[src/rtl/layer11_bias_relu_acc.sv]
// Per-lane multi-pass accumulator with bias add, 18-bit saturation and ReLU for layer 11.
// Latency: the last beat is accepted at edge E and out_valid rises after edge E+1.
// Backpressure: psum_ready stays low from the last beat until the output handshake completes.
module layer11_bias_relu_acc #(
  parameter int N_adder_tree = 16,
  parameter int MAX_PASSES   = 16,
  parameter int ACC_W        = 23
) (
  input  logic                         clk,
  input  logic                         rst_n,
  input  logic [N_adder_tree*18-1:0]   bias_in,
  input  logic [N_adder_tree*18-1:0]   psum_in,
  input  logic                         psum_valid,
  input  logic                         psum_last,
  output logic                         psum_ready,
  output logic [N_adder_tree*18-1:0]   out_data,
  output logic                         out_valid,
  input  logic                         out_ready,
  output logic                         err_overrun
);

  localparam int CNT_W = $clog2(MAX_PASSES) + 1;
  localparam logic signed [ACC_W:0] SAT_MAX = (ACC_W+1)'(131071);

  typedef enum logic [1:0] {ACCUM, FINISH, OUTPUT} state_t;

  state_t                   state, state_nxt;
  logic [CNT_W-1:0]         beat_cnt;
  logic signed [ACC_W-1:0]  acc     [N_adder_tree];
  logic signed [ACC_W-1:0]  acc_inc [N_adder_tree];
  logic [N_adder_tree*18-1:0] relu_dat;
  logic                     beat_acc;
  logic                     cnt_max;

  assign beat_acc = psum_valid && psum_ready;
  assign cnt_max  = (beat_cnt == CNT_W'(MAX_PASSES - 1));

  // Clamping below at -131072 and then applying ReLU both collapse to zero for negatives.
  for (genvar g = 0; g < N_adder_tree; g++) begin : g_lane
    logic signed [17:0]    psum_l;
    logic signed [17:0]    bias_l;
    logic signed [ACC_W:0] sum;
    assign psum_l     = psum_in[18*g +: 18];
    assign bias_l     = bias_in[18*g +: 18];
    assign acc_inc[g] = acc[g] + {{(ACC_W-18){psum_l[17]}}, psum_l};
    assign sum        = {acc[g][ACC_W-1], acc[g]} + {{(ACC_W-17){bias_l[17]}}, bias_l};
    assign relu_dat[18*g +: 18] = sum[ACC_W]     ? 18'd0 :
                                  (sum > SAT_MAX) ? 18'h1ffff : sum[17:0];
  end

  always_ff @(posedge clk) begin
    if (!rst_n) state <= ACCUM;
    else        state <= state_nxt;
  end

  always_comb begin
    state_nxt = state;
    case (state)
      ACCUM:   if (beat_acc && (psum_last || cnt_max)) state_nxt = FINISH;
      FINISH:  state_nxt = OUTPUT;
      OUTPUT:  if (out_valid && out_ready) state_nxt = ACCUM;
      default: state_nxt = ACCUM;
    endcase
  end

  always_comb begin
    psum_ready = (state == ACCUM);
  end

  always_ff @(posedge clk) begin
    if (!rst_n) begin
      for (int i = 0; i < N_adder_tree; i++) acc[i] <= '0;
      beat_cnt    <= '0;
      out_data    <= '0;
      out_valid   <= 1'b0;
      err_overrun <= 1'b0;
    end else begin
      case (state)
        ACCUM: begin
          if (beat_acc) begin
            for (int i = 0; i < N_adder_tree; i++) acc[i] <= acc_inc[i];
            beat_cnt <= beat_cnt + 1'b1;
            if (cnt_max && !psum_last) err_overrun <= 1'b1;
          end
        end
        FINISH: begin
          out_data  <= relu_dat;
          out_valid <= 1'b1;
          for (int i = 0; i < N_adder_tree; i++) acc[i] <= '0;
          beat_cnt  <= '0;
        end
        OUTPUT: begin
          if (out_ready) out_valid <= 1'b0;
        end
        default: ;
      endcase
    end
  end

endmodule

[config.mk]
export PLATFORM = ihp-sg13g2
export DESIGN_NAME = layer11_bias_relu_acc
export DESIGN_NICKNAME = d
export VERILOG_FILES = /design/src/rtl/layer11_bias_relu_acc.sv
export SDC_FILE = /design/constraint.sdc
export NUM_CORES = 2
export LEC_CHECK = 0
export BUFFER_PORTS_ARGS = -buffer_cell sg13g2_buf_4
export CORE_ASPECT_RATIO = 1.5
export CORE_MARGIN = 24
export CORE_UTILIZATION = 52
export DETAILED_ROUTE_END_ITERATION = 10
export GPL_TIMING_DRIVEN = 0
export PLACE_DENSITY = 0.78
export SKIP_LAST_GASP = 1
export SLEW_MARGIN = 20
export SYNTH_ARGS = -nofsm -noshare
export SYNTH_HDL_FRONTEND = slang
export SYNTH_SLANG_ARGS = --single-unit
export TNS_END_PERCENT = 100
[constraint.sdc]
create_clock -name clk -period 8.7 [get_ports clk]
set_clock_uncertainty 0.15 [all_clocks]
set_input_delay 1.305 -clock clk [delete_from_list [all_inputs] [get_ports clk]]
set_output_delay 1.305 -clock clk [all_outputs]
set_load 0.03 [all_outputs]
==> impl_metrics.json <==
{
  "worstPathArrival_ns": 4.31,
  "dieArea_um2": 247000,
  "cts_hold_buf": 0,
  "crit_path_max_fanout": 8,
  "synth.distinct_cells": 44,
  "synthFlopType": "dfrbpq_1",
  "required_ns": 8.78,
  "endpoint_kind": "flop",
  "status": "complete, but fails checks",
  "syn_inst": 8096,
  "clock_latency_ns": 0.37,
  "syn_avg_cell_area_um2": 12.9,
  "stdcell_count": 9730,
  "grt_usage_pct": 15.4,
  "grt_pass1_vias": 54630,
  "nNetsFinal": 10287,
  "ctsLongestPathBuffers": 3,
  "timing.final.crit_share_pct": 48.6,
  "grt_max_degree": 17,
  "dr.pass1.iters": 7,
  "die_h_um": 597,
  "clock-sinks": 649,
  "ctsResizeCount": 0,
  "synth_top_cell_by_area": "dfrbpq_1",
  "slowest_delay_ns": 0.48,
  "drv_slew": 0,
  "drive_gt1_share_pct": 11.1,
  "total_power_uw": 10300,
  "hold_viol_final": 0,
  "worst_slew_pin_slew_ns": 0.649,
  "cts.htree.levels": 4,
  "setup_tns_ns": 0,
  "fin_area_um2": 125000,
  "start_util_pct": 52.4,
  "cts_made_buffers": 99,
  "syn_to_final_growth_pct": 19.3,
  "vias_per_cell": 6.20,
  "post-place-cells": 9604,
  "synth.most_common_cell": "nor2_1",
  "ir_drop_mv": 2.97,
  "cp_slowest_cell": "buf_1",
  "yosys-top-cells-count": "nor2_1 (888), nand2_1 (855), buf_1 (829)",
  "fmax_mhz": 237,
  "drcViolationCount": 0,
  "powerDensity_nw_per_um2": 83.0,
  "reg2reg_depth": 13,
  "path_cells": "buf_1 > and2_1 > buf_1 > nand2_1 > buf_1 > buf_1 > buf_1 > buf_2 > buf_1 > buf_1 > buf_1 > o21ai_1",
  "well_tap_count": 0,
  "yosysTopAreaCellShare_pct": 30.5,
  "slew_headroom_pct": 74.1,
  "detail-route-antenna-nets": 0,
  "grt_overflow_total": 0,
  "synth_area_um2": 104000,
  "gp_congestion": 0.609,
  "rows": 144,
  "port_buffers": 554,
  "clk_pin_slew_ns": 0.03,
  "cp_common_cell": "buf_1",
  "routedWlPerCell_um": 31.2,
  "drv_fanout": 3,
  "hp-class": "reg -> reg",
  "yosys_warnings": 1,
  "path_class": "in -> reg",
  "holdPathStages": 2,
  "cts_setup_buffers": 0,
  "routed_wl_um": 303000,
  "hold-worst-slack_ns": 0.130,
  "num_vias": 60358,
  "grt_pass1_wl_um": 431000,
  "die_w_um": 414,
  "initialDrtViolationCount": 5021,
  "synth-seq-cells": 649,
  "violations": "max-fanout violations",
  "cts_tree": "done",
  "antenna_found_initial": 20,
  "fillers": 10706,
  "finalSetupViolations": 0,
  "p_leak_uw": 5.39,
  "synth.area.top_cells": "dfrbpq_1 (30%), xnor2_1 (9.4%), o21ai_1 (6.3%)",
  "dpl_cell_area_um2": 119000,
  "cts_root_buffer": "buf_16",
  "place_hpwl_um": 255000,
  "crit_path_start_kind": "primary input",
  "seq_area_frac_synth_pct": 30.5,
  "max_cap_viol_count": 0,
  "period_minus_slack_ns": 4.23,
  "coreArea_um2": 199000,
  "io-pin-count": 872,
  "rsz0062_at_grt": "no"
}
-- cell usage in the layout (no fill, tap or decap), types with 64 or more instances in the layout --
cell type	netlist	layout
a21oi_1	445	445
o21ai_1	730	730
mux2_1	80	80
or2_1	169	169
buf_2	132	132
nand4_1	64	64
nand2_1	855	855
a22oi_1	347	347
tiehi	1	649
buf_4	125	679
buf_1	829	1121
nor2_1	888	888
buf_16	2	116
nand2b_1	100	100
inv_1	344	345
or3_1	100	100
nor2b_1	73	73
xor2_1	254	254
nand3_1	196	196
nor3_1	220	220
dfrbpq_1	649	649
and2_1	165	165
xnor2_1	675	675
a21o_1	180	180
a221oi_1	111	111
nor4_1	68	68
-- kinds of logic (layout without fill, tap and decap cells) --
kind of cell           after synthesis  count (layout)  share of synthesized area, %
XOR/XNOR                           929             929                          12.9
other                                2             675                        0.0139
flip-flops                         649             649                          30.5
AO/OA/AOI/OAI                     1845            1845                          18.0
multiplexers                        80              80                          1.39
buffers and inverters             1478            2439                          11.5
AND/OR/NAND/NOR                   3113            3113                          25.7
-- worst paths after layout --
kind                              start                         end  slack (ns)
max                          psum_valid    acc[0][64]$_SDFFCE_PP0P_        4.47
min reg2reg  out_data[273]$_SDFFE_PN0P_  out_data[273]$_SDFFE_PN0P_        0.13
min          out_data[273]$_SDFFE_PN0P_  out_data[273]$_SDFFE_PN0P_        0.13
max reg2reg       state[1]$_SDFFE_PN0P_    acc[0][64]$_SDFFCE_PP0P_        5.10
-- critical path, delay by kind of cell --
kind | cells | cell delay, ns
AOI/OAI and AO/OA | 1 | 0.14
buffers and inverters | 9 | 2.67
and+or+nand+nor | 2 | 0.17
-- area by class of cell --
class	instances	area, µm²	share of cell area, %
flip-flops and latches	649	31800	25.5
plain buffers	1133	10100	8.14
diodes	10	54.4	0.0437
multi-input cells	5967	60600	48.6
tie cells	665	4830	3.87
clock inverters	1	5.44	0.00437
repair buffers	846	10200	8.15
inverters	345	1880	1.51
clock buffers	114	5170	4.15
-- layer usage --
| metal | vias up | global-route usage, % | wire length (µm) | share of wire (%) |
|---|---|---|---|---|
| Metal1 | 29828 | - | - | - |
| Metal2 | 27368 | 38.8 | 150000 | 49 |
| Metal3 | 3082 | 22.4 | 123000 | 41 |
| Metal4 | 80 | 2.18 | 29500 | 9.7 |
| Metal5 | - | 0 | 681 | 0.22 |
-- power by group --
group	internal, µW	switching, µW	total (µW)
sequential	4490	85.3	4580
combinational	1170	1660	2840
clock	1900	1030	2930
-- state kept, by name, summed over array words and instances, names as in the netlist --
name / cells
acc: 368
beat_cnt: 5
err_overrun: 1
out_data: 272
out_valid: 1
state: 2
-- through the flow --
step	setup slack, ns	util (%)
after floorplan	5.01	-
after CTS	4.46	62.6
after global routing	4.31	62.6
after global placement	4.35	58.9
after detailed placement	3.99	60.0
final	4.47	62.6
No activity file was read; power rests on OpenSTA's default activity.
